$ cat src/rtl/matrix_load_sequencer_if.sv
// Memory request/response and element-stream signals of the matrix load sequencer.
// master = sequencer side, slave = memory responder / matrix core side.
interface matrix_load_sequencer_if #(
    parameter int unsigned DATA_WIDTH = 8,
    parameter int unsigned ADDR_WIDTH = 8
);
    logic                  req_vld;
    logic                  req_rdy;
    logic [1:0]            req_cfg;
    logic [ADDR_WIDTH-1:0] req_addr;
    logic                  rsp_vld;
    logic                  rsp_rdy;
    logic [DATA_WIDTH-1:0] rsp_data;
    logic                  out_vld;
    logic                  out_rdy;
    logic [DATA_WIDTH-1:0] out_data;
    logic                  out_last;

    modport master (
        output req_vld, req_cfg, req_addr, rsp_rdy, out_vld, out_data, out_last,
        input  req_rdy, rsp_vld, rsp_data, out_rdy
    );

    modport slave (
        input  req_vld, req_cfg, req_addr, rsp_rdy, out_vld, out_data, out_last,
        output req_rdy, rsp_vld, rsp_data, out_rdy
    );
endinterface

$ cat src/rtl/matrix_load_sequencer.sv
// Issues credit-limited element reads for one load command and streams the responses in order.
// Optional macro MLS_STALL_CNT_EN builds a saturating request-stall counter on stall_cycles.
module matrix_load_sequencer #(
    parameter int unsigned DATA_WIDTH      = 8,
    parameter int unsigned ADDR_WIDTH      = 8,
    parameter int unsigned MAT_DIM         = 4,
    parameter int unsigned X_DEPTH         = 4,
    parameter int unsigned MAX_OUTSTANDING = 2
) (
    input  logic                  clk,
    input  logic                  rst_n,
    input  logic                  cmd_start,
    input  logic [1:0]            cmd_cfg,
    input  logic [ADDR_WIDTH-1:0] cmd_base,
    output logic                  busy,
    output logic                  done,
    output logic                  err,
    output logic [15:0]           stall_cycles,
    matrix_load_sequencer_if.master bus
);

    localparam int unsigned WTotal   = MAT_DIM * MAT_DIM;
    localparam int unsigned MaxTotal = (WTotal > X_DEPTH) ? WTotal : X_DEPTH;
    localparam int unsigned CntW     = $clog2(MaxTotal + 1);
    localparam int unsigned OcW      = $clog2(MAX_OUTSTANDING + 1);
    localparam int unsigned PtrW     = (MAX_OUTSTANDING > 1) ? $clog2(MAX_OUTSTANDING) : 1;
    localparam logic [1:0]  CfgIllegal = 2'd3;

    typedef enum logic [1:0] {StIdle, StIssue, StDrain, StDone} state_e;

    state_e                state_q, state_d;
    logic [1:0]            cfg_q;
    logic [ADDR_WIDTH-1:0] base_q;
    logic [CntW-1:0]       issue_cnt_q, out_cnt_q;
    logic [CntW-1:0]       total, total_m1;
    logic [OcW-1:0]        inflight_q, inflight_d;
    logic [OcW-1:0]        fifo_cnt_q, fifo_cnt_d;
    logic [PtrW-1:0]       wr_ptr_q, rd_ptr_q;
    logic [DATA_WIDTH-1:0] mem_q [MAX_OUTSTANDING];
    logic                  err_q;

    logic accept, credit_ok, req_vld_c, req_fire, push, pop, rsp_bad, out_vld_c;

    function automatic logic [PtrW-1:0] ptr_inc(input logic [PtrW-1:0] p);
        return (p == PtrW'(MAX_OUTSTANDING - 1)) ? '0 : p + PtrW'(1);
    endfunction

    always_comb begin
        case (cfg_q)
            2'd0:    total = CntW'(WTotal);
            default: total = CntW'(X_DEPTH);
        endcase
        total_m1 = total - CntW'(1);
    end

    // Buffered responses hold credits too, so the FIFO can never overflow.
    assign credit_ok = ({1'b0, inflight_q} + {1'b0, fifo_cnt_q}) < (OcW + 1)'(MAX_OUTSTANDING);

    assign req_fire  = req_vld_c && bus.req_rdy;
    assign push      = bus.rsp_vld && (state_q != StIdle) && (inflight_q != '0);
    assign rsp_bad   = bus.rsp_vld && !push;
    assign out_vld_c = (fifo_cnt_q != '0);
    assign pop       = out_vld_c && bus.out_rdy;

    assign bus.req_vld  = req_vld_c;
    assign bus.req_cfg  = cfg_q;
    assign bus.req_addr = base_q + ADDR_WIDTH'(issue_cnt_q);
    assign bus.rsp_rdy  = 1'b1;
    assign bus.out_vld  = out_vld_c;
    assign bus.out_data = mem_q[rd_ptr_q];
    assign bus.out_last = out_vld_c && (out_cnt_q == total_m1);
    assign err          = err_q;

    always_comb begin
        state_d   = state_q;
        accept    = 1'b0;
        req_vld_c = 1'b0;
        busy      = (state_q != StIdle);
        done      = (state_q == StDone);
        unique case (state_q)
            StIdle: begin
                if (cmd_start) begin
                    accept  = 1'b1;
                    state_d = (cmd_cfg == CfgIllegal) ? StDone : StIssue;
                end
            end
            StIssue: begin
                req_vld_c = (issue_cnt_q < total) && credit_ok;
                if (req_vld_c && bus.req_rdy && (issue_cnt_q == total_m1)) state_d = StDrain;
            end
            StDrain: begin
                if (pop && (out_cnt_q == total_m1)) state_d = StDone;
            end
            StDone:  state_d = StIdle;
            default: state_d = StIdle;
        endcase
    end

    always_comb begin
        inflight_d = inflight_q;
        case ({req_fire, push})
            2'b10:   inflight_d = inflight_q + OcW'(1);
            2'b01:   inflight_d = inflight_q - OcW'(1);
            default: inflight_d = inflight_q;
        endcase
        fifo_cnt_d = fifo_cnt_q;
        case ({push, pop})
            2'b10:   fifo_cnt_d = fifo_cnt_q + OcW'(1);
            2'b01:   fifo_cnt_d = fifo_cnt_q - OcW'(1);
            default: fifo_cnt_d = fifo_cnt_q;
        endcase
    end

    always_ff @(posedge clk or negedge rst_n) begin
        if (!rst_n) state_q <= StIdle;
        else        state_q <= state_d;
    end

    always_ff @(posedge clk or negedge rst_n) begin
        if (!rst_n) begin
            cfg_q       <= '0;
            base_q      <= '0;
            issue_cnt_q <= '0;
            out_cnt_q   <= '0;
            inflight_q  <= '0;
            fifo_cnt_q  <= '0;
            wr_ptr_q    <= '0;
            rd_ptr_q    <= '0;
            err_q       <= 1'b0;
            for (int i = 0; i < MAX_OUTSTANDING; i++) mem_q[i] <= '0;
        end else begin
            inflight_q <= inflight_d;
            fifo_cnt_q <= fifo_cnt_d;
            if (accept) begin
                if (cmd_cfg != CfgIllegal) begin
                    cfg_q  <= cmd_cfg;
                    base_q <= cmd_base;
                end
                issue_cnt_q <= '0;
                out_cnt_q   <= '0;
                err_q       <= (cmd_cfg == CfgIllegal) || rsp_bad;
            end else begin
                if (req_fire) issue_cnt_q <= issue_cnt_q + CntW'(1);
                if (pop)      out_cnt_q   <= out_cnt_q + CntW'(1);
                if (rsp_bad)  err_q       <= 1'b1;
            end
            if (push) begin
                mem_q[wr_ptr_q] <= bus.rsp_data;
                wr_ptr_q        <= ptr_inc(wr_ptr_q);
            end
            if (pop) rd_ptr_q <= ptr_inc(rd_ptr_q);
        end
    end

`ifdef MLS_STALL_CNT_EN
    logic [15:0] stall_q;

    always_ff @(posedge clk or negedge rst_n) begin
        if (!rst_n) begin
            stall_q <= '0;
        end else if (accept) begin
            stall_q <= '0;
        end else if (req_vld_c && !bus.req_rdy && (stall_q != 16'hFFFF)) begin
            stall_q <= stall_q + 16'd1;
        end
    end

    assign stall_cycles = stall_q;
`else
    assign stall_cycles = '0;
`endif

endmodule

$ cat src/flat_wrapper.sv
// flat-port wrapper written by rule: the top's interface ports become plain ports
module matrix_load_sequencer_flat 
#(
    parameter int unsigned DATA_WIDTH      = 8,
    parameter int unsigned ADDR_WIDTH      = 8,
    parameter int unsigned MAT_DIM         = 4,
    parameter int unsigned X_DEPTH         = 4,
    parameter int unsigned MAX_OUTSTANDING = 2
)
  (clk, rst_n, cmd_start, cmd_cfg, cmd_base, busy, done, err, stall_cycles, bus_req_vld, bus_req_cfg, bus_req_addr, bus_rsp_rdy, bus_out_vld, bus_out_data, bus_out_last, bus_req_rdy, bus_rsp_vld, bus_rsp_data, bus_out_rdy);
  matrix_load_sequencer_if #(.DATA_WIDTH(DATA_WIDTH), .ADDR_WIDTH(ADDR_WIDTH)) bus_i ();
  input  logic clk;
  input  logic rst_n;
  input  logic cmd_start;
  input  logic [1:0] cmd_cfg;
  input  logic [ADDR_WIDTH-1:0] cmd_base;
  output logic busy;
  output logic done;
  output logic err;
  output logic [15:0] stall_cycles;
  output wire logic [$bits(bus_i.req_vld)-1:0] bus_req_vld;
  output wire logic [$bits(bus_i.req_cfg)-1:0] bus_req_cfg;
  output wire logic [$bits(bus_i.req_addr)-1:0] bus_req_addr;
  output wire logic [$bits(bus_i.rsp_rdy)-1:0] bus_rsp_rdy;
  output wire logic [$bits(bus_i.out_vld)-1:0] bus_out_vld;
  output wire logic [$bits(bus_i.out_data)-1:0] bus_out_data;
  output wire logic [$bits(bus_i.out_last)-1:0] bus_out_last;
  input wire logic [$bits(bus_i.req_rdy)-1:0] bus_req_rdy;
  input wire logic [$bits(bus_i.rsp_vld)-1:0] bus_rsp_vld;
  input wire logic [$bits(bus_i.rsp_data)-1:0] bus_rsp_data;
  input wire logic [$bits(bus_i.out_rdy)-1:0] bus_out_rdy;
  assign bus_req_vld = bus_i.req_vld;
  assign bus_req_cfg = bus_i.req_cfg;
  assign bus_req_addr = bus_i.req_addr;
  assign bus_rsp_rdy = bus_i.rsp_rdy;
  assign bus_out_vld = bus_i.out_vld;
  assign bus_out_data = bus_i.out_data;
  assign bus_out_last = bus_i.out_last;
  assign bus_i.req_rdy = bus_req_rdy;
  assign bus_i.rsp_vld = bus_rsp_vld;
  assign bus_i.rsp_data = bus_rsp_data;
  assign bus_i.out_rdy = bus_out_rdy;
  matrix_load_sequencer #(.DATA_WIDTH(DATA_WIDTH), .ADDR_WIDTH(ADDR_WIDTH), .MAT_DIM(MAT_DIM), .X_DEPTH(X_DEPTH), .MAX_OUTSTANDING(MAX_OUTSTANDING)) u_core (.clk(clk), .rst_n(rst_n), .cmd_start(cmd_start), .cmd_cfg(cmd_cfg), .cmd_base(cmd_base), .busy(busy), .done(done), .err(err), .stall_cycles(stall_cycles), .bus(bus_i));
endmodule
$ cat config.mk
export PLATFORM = asap7
export DESIGN_NAME = matrix_load_sequencer_flat
export DESIGN_NICKNAME = d
export VERILOG_FILES = /design/src/rtl/matrix_load_sequencer_if.sv /design/src/rtl/matrix_load_sequencer.sv /design/src/flat_wrapper.sv
export SDC_FILE = /design/constraint.sdc
export NUM_CORES = 1
export LEC_CHECK = 0
export BUFFER_PORTS_ARGS = -buffer_cell BUFx2_ASAP7_75t_R
export CAP_MARGIN = 20
export CORE_AREA = 1 1 13.6 13.8
export CORNER = TC
export CTS_CLUSTER_SIZE = 12
export DETAILED_ROUTE_END_ITERATION = 8
export DIE_AREA = 0 0 14.6 14.8
export HOLD_SLACK_MARGIN = 15.0
export PLACE_DENSITY = 0.44
export SLEW_MARGIN = 30
export SYNTH_ARGS = -nofsm -noshare
export SYNTH_HDL_FRONTEND = slang
export SYNTH_SLANG_ARGS = --single-unit
$ cat constraint.sdc
# times in ps, capacitances in fF
create_clock -name clk -period 363 [get_ports clk]
set_clock_uncertainty 15 [all_clocks]
set_input_delay 36.3 -clock clk [delete_from_list [all_inputs] [get_ports clk]]
set_output_delay 36.3 -clock clk [all_outputs]
set_load 2 [all_outputs]
==> results of run 1 <==
through the flow:
step	setup slack (ps)	power (mW)	instances
after floorplan	64.9	0.706	332
after global placement	52.7	0.805	450
after detailed placement	49.8	0.807	450
after CTS	-2.85	0.945	527
after global routing	-10.6	0.994	534
final	3.80	0.948	534
kinds of logic (layout without fill, tap and decap cells):
logic type | Yosys count | after routing | share of synthesized area, %
buffers and inverters | 55 | 163 | 9.06
AOI/OAI and AO/OA | 62 | 62 | 16.6
other | 2 | 62 | 0.228
and+or+nand+nor | 83 | 83 | 19.4
adders and majority gates | 4 | 4 | 1.55
xor gates and xnor gates | 21 | 21 | 8.76
DFF | 45 | 45 | 44.4
flip-flops by register name (all words and copies together) (netlist names):
signal,count
u_core.base_q,8
u_core.fifo_cnt_q,2
u_core.mem_q,16
u_core.rd_ptr_q,1
u_core.state_q,2
u_core.inflight_q,2
u_core.bus.req_cfg,2
u_core.issue_cnt_q,5
u_core.wr_ptr_q,1
u_core.err,1
u_core.out_cnt_q,5
layout make-up:
type	instances	area, um^2
fillers	816	107
multi-input cells	170	17.8
flip-flops and latches	45	17.1
repair buffers	131	10.2
well taps	94	2.74
tie cells	62	2.71
inverters	24	1.05
clock buffers	7	0.758
clock inverters	1	0.0729
worst paths after layout:
check                                                      start                           endpoint  slack [ps]  cells after the start
worst min register to register  u_core.inflight_q[1]$_DFFE_PN0P_   u_core.inflight_q[1]$_DFFE_PN0P_          49                      1
min in group clk                                      cmd_cfg[1]  u_core.bus.req_cfg[0]$_DFFE_PN0P_          21                      5
worst max-delay path                u_core.base_q[1]$_DFFE_PN0P_                    bus_req_addr[7]           4                      6
worst max register to register     u_core.state_q[1]$_DFFE_PN0P_        u_core.mem_q[7]$_DFFE_PN0P_          48                      6
worst min-delay path                                       rst_n       u_core.base_q[4]$_DFFE_PN0P_          16                      4
max in group asynchronous                                  rst_n        u_core.mem_q[2]$_DFFE_PN0P_         213                      6
worst max-delay path, delay by kind of cell, from the launching register on:
family	cells	cell delay [ps]
AND/OR/NAND/NOR	1	33
flip-flops	1	72
AO/OA/AOI/OAI	3	93
XOR/XNOR	1	34
buffers and inverters	1	16
power breakdown:
part	leakage (nW)	switching [mW]	internal, mW
logic	26.5	0.232	0.315
clock network	0.981	0.0498	0.0381
registers	7.62	0.0761	0.237
total	35.1	0.358	0.590
cells in the final DEF, fill, tap and decap left out, types with 4 or more instances in the layout:
cell / n
OA21x2: 12
NOR2x1: 28
AND2x2: 10
XOR2x2: 7
BUFx6f: 4
NAND2x1: 15
BUFx2: 114
TIEHIx1: 46
BUFx4: 5
AO21x1: 32
TIELOx1: 16
INVx1: 24
DFFASRHQNx1: 45
OR3x1: 7
XNOR2x2: 14
AND3x1: 14
BUFx3: 13
per-layer routing:
metal  vias up  part of all wire [%]  GRT usage (%)  wire length, um
M4          34                   7.3           2.03               59
M3         100                    45           8.94              365
M5           0                   3.9           1.66               31
M6           0                     0              0                0
M2        1547                    43           10.7              348
M1        1138                     -              -                -
M7           -                     0              0                0
repair_timing:
action / in CTS / in global routing
hold buffers: 65 / 4
hold endpoints to repair: 79 / 20
gates resized for setup: 1 / 5
cloned: 0 / 0
setup buffers: 4 / 1
pin swaps: 5 / 6
endpoints found under the setup margin: 4 / 4
==> results.toml, run 1 <==
[critical_path]
worst_ep_required_time_ps = 312
critPathCaptureType = "output port"
critPathKind = "reg2out"
cpPeakStageDelay_ps = 72
cp.arrival_ps = 308
crit_fanout = 4
cp_slowest_cell = "DFFASRHQNx1"
cp-start-kind = "register"
crit_path_cell_trace = "OA22x2, OA222x2, OR3x1, AO21x1, XOR2x2, BUFx6f"

[floorplanning]
core_area_um2 = 159
rows = 47
die_area_um2 = 216
pin_count = 65
die_y_um = 14.8
die-width_um = 14.6
start_util_pct = 24.2

[timing]
post-route-min-period_ps = 359
tns_ps = 0
hold_viol_final = 0
setup_viol = 0
worstMarginPinSlew_ps = 154
fin_crit_sh_pct = 99.0
fmax_ghz = 2.78
relSlewSlack_pct = 51.9
rsz0062_at_grt = "true"
timing.final.max_slew_violations = 0
fin_hold_ws_ps = 15.6

[cells_and_area]
drive_above_1_share_pct = 44.5
diodes = 0
fin_nets = 464
design_area_um2 = 52.4
area_growth_syn_to_layout_pct = 36.2
utilization_pct = 32.9

[logic_synthesis]
yosys_warnings = 1
synth.most_common_cell = "DFFASRHQNx1"
synth_flop_cell = "DFFASRHQNx1"
netlist_top_cells_area = "DFFASRHQNx1, AO21x1, NOR2x1"
synth_seq_cells = 45
syn_inst = 272
synth_top_area_share_pct = 44.4
synth_area_um2 = 38.4
synthTopCellsByCount = "DFFASRHQNx1, AO21x1, NOR2x1"
synthArstFlopShare_pct = 100
syn_avg_cell_area_um2 = 0.141
ys_types = 35
synth_top_cell_by_area = "DFFASRHQNx1"
synth_seq_area_share_pct = 44.4

[global_routing]
gr-usage-all-layers_pct = 4.77
overflow = 0
grt_pass1_vias = 2715
grt_max_degree = 46
grt_pass1_wl_um = 1300

[clock_network]
root_buffer = "BUFx4"
clock_latency_ps = 59
cts_max_level = 2
clk_pin_slew_worst_paths_ps = 27
cts_buffers = 5
cts_tree = "done"
clockBufferDepth = 2
clock-sinks = 45

[drt]
viasPerCell = 5.28
vias = 2819
drc = 0
firstDrtPassIters = 2
drtAntennaViolNets = 0
drt_iter0_drc = 85
wl_per_cell_um = 1.51
postRouteWirelength_um = 805

[flow_run]
maxCapViolCount = 0

[outcome]
status = "finished, final reports clean"

[min_path]
hold_class = "in2async"

[power]
max-vdd-ir-drop_mv = 2.80
power_density_nw_per_um2 = 18100
p_leak_nw = 35.1

[place]
hpwl_um = 556
numPortBuffers = 47
gp_congestion = 0.518
post_dp_cell_area_um2 = 45.5
Power figures use the tool's default switching activity.
==> inputs of run 2 (changes only) <==
- CAP_MARGIN: 20 -> 10
- clock period: 363 -> 355 ps (I/O delays scaled with it)
==> run 2 against run 1 <==
The run now ends with negative setup slack unresolved; clock-buffer cell count down 1; core utilization grew 0.14 points; sequential share of layout area shrank 0.14 points; sequential power grew 1%; worst setup slack worse by 6.2 ps; global-route usage about the same; via count is 0.35% higher; wire length shrank 0.50%; first-iteration DRC count is 9.4% lower; total power is 2.2% higher; design area increased by 0.42%; register-to-register slack got worse by 10 ps.
==> results.toml, run 2 (same netlist as run 1, synthesis figures left out) <==
[outcome]
status = "finished with violations"
violations = "negative setup slack"

[flow_run]
maxCapViolCount = 0

[drt]
drc = 0
drt_iter0_drc = 77
drtAntennaViolNets = 0
vias = 2829
viasPerCell = 5.27
firstDrtPassIters = 2
wl_per_cell_um = 1.49
postRouteWirelength_um = 801

[critical_path]
rrSetupSlack_ps = 38
critPathCaptureType = "output port"
timing.rr.end = "u_core.mem_q[3]$_DFFE_PN0P_"
cp.arrival_ps = 307
worst_ep_required_time_ps = 305
cpPeakStageDelay_ps = 73
cp_slowest_cell = "DFFASRHQNx1"
crit_path_cell_trace = "OA22x2, OA222x2, OR3x1, AO21x1, XOR2x2, BUFx3"
crit_start = "u_core.base_q[1]$_DFFE_PN0P_"
critPathKind = "reg2out"
crit_fanout = 4
cp_top_family = "compound AO/OA/AOI/OAI gates"
worstRegToRegCells = 6
path_buf_inv = 1
r2r-start = "u_core.state_q[1]$_DFFE_PN0P_"
cp-start-kind = "register"

[clock_network]
clockBufferDepth = 2
root_buffer = "BUFx4"
cts_tree = "done"
clock_latency_ps = 60
clk_pin_slew_worst_paths_ps = 28
cts_max_level = 2
cts_buffers = 5
clock-sinks = 45

[cells_and_area]
reg_top3 = "u_core.mem_q (16), u_core.base_q (8)"
final_common_cell = "BUFx2"
largest_reg_flops = 16
fin_nets = 467
area_growth_syn_to_layout_pct = 36.8
utilization_pct = 33.1
diodes = 0
mostFrequentLayoutCells = "BUFx2, TIEHIx1, DFFASRHQNx1"
drive_above_1_share_pct = 44.9
largest-register = "u_core.mem_q"

[min_path]
hp-start = "bus_out_rdy"
holdPathStages = 5
min_to = "u_core.fifo_cnt_q[1]$_DFFE_PN0P_"
hold_class = "in2reg"

[timing]
fin_crit_sh_pct = 101
relSlewSlack_pct = 52.0
fin_hold_ws_ps = 19.1
setup_viol = 1
hold_viol_final = 0
worstMarginPinSlew_ps = 154
timing.final.max_slew_violations = 0
setup_ws_ps = -2.45
fmax_ghz = 2.80
rsz0062_at_grt = "true"
post-route-min-period_ps = 357

[floorplanning]
rows = 47
die_area_um2 = 216
start_util_pct = 24.2
core_area_um2 = 159
die_y_um = 14.8
die-width_um = 14.6
pin_count = 65

[global_routing]
gr-usage-all-layers_pct = 4.73
grt_max_degree = 46
overflow = 0
grt_pass1_wl_um = 1290
grt_pass1_vias = 2822

[power]
max-vdd-ir-drop_mv = 2.93
power_uw = 969
power_density_nw_per_um2 = 18400
p_leak_nw = 35.4

[place]
gp_congestion = 0.521
hpwl_um = 547
numPortBuffers = 47
==> run 2: cell count changes in the layout (fill, tap and decap cells not counted) <==
| cell | change |
|---|---|
| BUFx2 | +2 |
| BUFx3 | +2 |
| BUFx6f | -2 |
| BUFx12f | +1 |
| BUFx8 | -1 |
| INVx5 | +1 |
==> run 2: worst max-delay path by stage <==
stage | endpoint | depth (start not counted)
6_report | bus_req_addr[7] | 6
5_1_grt | bus_req_addr[7] | 6
4_1_cts | bus_req_addr[7] | 6
3_5_place_dp | bus_req_addr[7] | 6
3_3_place_gp | bus_req_addr[7] | 6
2_1_floorplan | bus_req_addr[7] | 6
==> run 2: what timing repair did <==
item	in CTS	in global routing
pin swaps	8	4
setup endpoints to repair	5	4
hold buffers	66	5
gates resized for setup	5	0
hold endpoints to repair	79	30
setup buffers	5	0
cloned	0	0
==> run 2: metal layers <==
metal | routed length, um | GRT usage [%] | vias up
M1 | - | - | 1144
M2 | 342 | 10.3 | 1555
M3 | 359 | 8.83 | 96
M4 | 72 | 2.29 | 34
M5 | 26 | 1.79 | 0
M6 | 0 | 0 | 0
M7 | 0 | 0 | -
==> run 2: metrics by stage <==
stage,TNS (ps),setup slack (ps),cell area [um^2],std cells
finish,-2.45,-2.45,52.6,537
global route,-45.8,-14.5,52.6,537
CTS,-13.1,-8.22,51.8,530
detailed placement,0,44.0,45.6,451
global placement,0,45.8,45.6,451
floorplan,0,57.7,41.1,332
==> run 2: final cells by class <==
class	instances	area, um^2
timing repair buffer	134	10.5
multi-input combinational	170	17.8
tie	62	2.71
inverter	24	1.05
sequential	45	17.1
clock inverter	2	0.175
tap	94	2.74
clock buffer	6	0.583
fill	796	106
==> run 2: worst min-delay path, cell delays in order <==
cell,delay [ps]
BUFx2,13
BUFx2,22
AO21x1,19
NAND2x1,7
AND3x1,14
==> run 2: report_power, final <==
part	internal, mW	leakage [nW]	switching [mW]
logic	0.325	26.9	0.241
registers	0.242	7.62	0.0750
clock network	0.0314	0.870	0.0546
==> inputs of run 3 (changes only) <==
- SETUP_SLACK_MARGIN: default -> 2.0
==> run 3 against run 2 <==
The run still ends with negative setup slack unresolved; final cell count unchanged; worst setup slack about the same; global-route usage is the same; critical path depth stayed put; wire length is the same; critical path type unchanged; largest power group unchanged; highest routed layer unchanged.
==> results.toml, run 3 (same netlist as run 1, synthesis figures left out) <==
[outcome]
status = "finished with violations"
violations = "negative setup slack"

[critical_path]
cp_top_family = "compound AO/OA/AOI/OAI gates"
cp-start-kind = "register"
cp.arrival_ps = 307
crit_path_cell_trace = "OA22x2, OA222x2, OR3x1, AO21x1, XOR2x2, BUFx3"
cpPeakStageDelay_ps = 73
path_buf_inv = 1
worst_ep_required_time_ps = 305
cp_slowest_cell = "DFFASRHQNx1"
crit_fanout = 4
critPathCaptureType = "output port"
critPathKind = "reg2out"

[drt]
drt_iter0_drc = 70
wl_m3_um = 359
postRouteWirelength_um = 801
viasPerCell = 5.26
drt-m2-wl_um = 340
wl_per_cell_um = 1.49
firstDrtPassIters = 2
vias = 2827
drc = 0
wl_m4_um = 74
drtAntennaViolNets = 0

[global_routing]
gr-usage-all-layers_pct = 4.73
grt_pass1_vias = 2819
grt_max_degree = 46
overflow = 0
grt_pass1_wl_um = 1290

[cells_and_area]
diodes = 0
fin_nets = 467
fillerInstances = 796
layout.area.seq_um2 = 17.1
mostFrequentLayoutCells = "BUFx2, TIEHIx1, DFFASRHQNx1"
reg_top3 = "u_core.mem_q (16), u_core.base_q (8)"
utilization_pct = 33.1
multiInputGateArea_um2 = 17.8
design_area_um2 = 52.6
final_common_cell = "BUFx2"
area_growth_syn_to_layout_pct = 36.8
largest_reg_flops = 16
largest-register = "u_core.mem_q"
drive_above_1_share_pct = 44.9

[place]
gp_congestion = 0.521
post_dp_cell_area_um2 = 45.6
numPortBuffers = 47
hpwl_um = 547

[floorplanning]
die-width_um = 14.6
pin_count = 65
die_y_um = 14.8
start_util_pct = 24.2
rows = 47
die_area_um2 = 216
core_area_um2 = 159

[power]
power_uw = 969
pwr-share-comb_pct = 58.4
switchingPower_uw = 370
swShare_pct = 38.2
power_density_nw_per_um2 = 18400
p_leak_nw = 35.4
max-vdd-ir-drop_mv = 2.93
power.internal_uw = 598
pwr-share-clk_pct = 8.9
seq_power_share_pct = 32.8

[clock_network]
clk_pin_slew_worst_paths_ps = 28
cts_max_level = 2
clock-sinks = 45
cts_tree = "done"
clockBufferDepth = 2
root_buffer = "BUFx4"
clock_latency_ps = 60
cts_buffers = 5

[timing]
fmax_ghz = 2.80
worstMarginPinSlew_ps = 154
timing.final.max_slew_violations = 0
post-route-min-period_ps = 357
tns_ps = -2.41
setup_viol = 1
setup_ws_ps = -2.41
relSlewSlack_pct = 52.0
rsz0062_at_grt = "true"
hold_viol_final = 0
fin_crit_sh_pct = 101

[min_path]
hold_class = "in2reg"

[flow_run]
maxCapViolCount = 0
-- run 3: cell counts in the layout (fill, tap and decap cells not counted) --
Identical to the previous run, type by type.
-- run 3: path summary, 6_finish.rpt --
kind	startpoint	cells after the start	to	slack [ps]
max	u_core.base_q[1]$_DFFE_PN0P_	6	bus_req_addr[7]	-2
min	bus_out_rdy	5	u_core.fifo_cnt_q[1]$_DFFE_PN0P_	19
max reg2reg	u_core.state_q[1]$_DFFE_PN0P_	6	u_core.mem_q[3]$_DFFE_PN0P_	38
min reg2reg	u_core.inflight_q[1]$_DFFE_PN0P_	1	u_core.inflight_q[1]$_DFFE_PN0P_	49
max in group asynchronous	rst_n	7	u_core.mem_q[4]$_DFFE_PN0P_	242
min in group asynchronous	rst_n	6	u_core.base_q[1]$_DFFE_PN0P_	30
-- run 3: power by group through the flow --
stage               Sequential, mW  Clock [mW]  Combinational [mW]
finish                       0.317      0.0859               0.565
global route                 0.324      0.0936               0.595
CTS                          0.319      0.0896               0.567
detailed placement           0.326           0               0.501
global placement             0.326           0               0.501
floorplan                    0.308           0               0.414
-- run 3: routing by layer --
metal | share of wire [%] | global-route usage [%]
M7 | 0 | 0
M2 | 42 | 10.3
M6 | 0 | 0
M5 | 3.2 | 1.79
M3 | 45 | 8.83
M4 | 9.2 | 2.29
-- run 3: final cells by class --
class	count	share of cell area (%)
well taps	94	5.21
repair buffers	134	19.9
clock inverters	2	0.333
multi-input cells	170	33.9
tie cells	62	5.16
inverters	24	2.00
flip-flops and latches	45	32.4
clock buffers	6	1.11
-- run 3: worst reg2reg max path, delay by kind of cell, from the launching register on --
family	cells	stage delay, ps
and+or+nand+nor	4	164
AOI/OAI and AO/OA	1	20
DFF	1	86
buffers and inverters	1	18
-- run 3: metrics by stage --
stage	cells	setup WS (ps)	hold slack (ps)
after global placement	451	45.8	45.2
after global routing	537	-14.5	16.8
final	537	-2.41	19.1
after CTS	530	-8.22	16.1
after floorplan	332	57.7	-0.663
after detailed placement	451	44.0	45.3
-- run 3: repair_timing --
action	CTS	global route
pin swaps	8	4
hold endpoints to repair	79	30
resized for setup	5	0
setup buffers	5	0
hold buffers	66	5
endpoints found under the setup margin	5	4
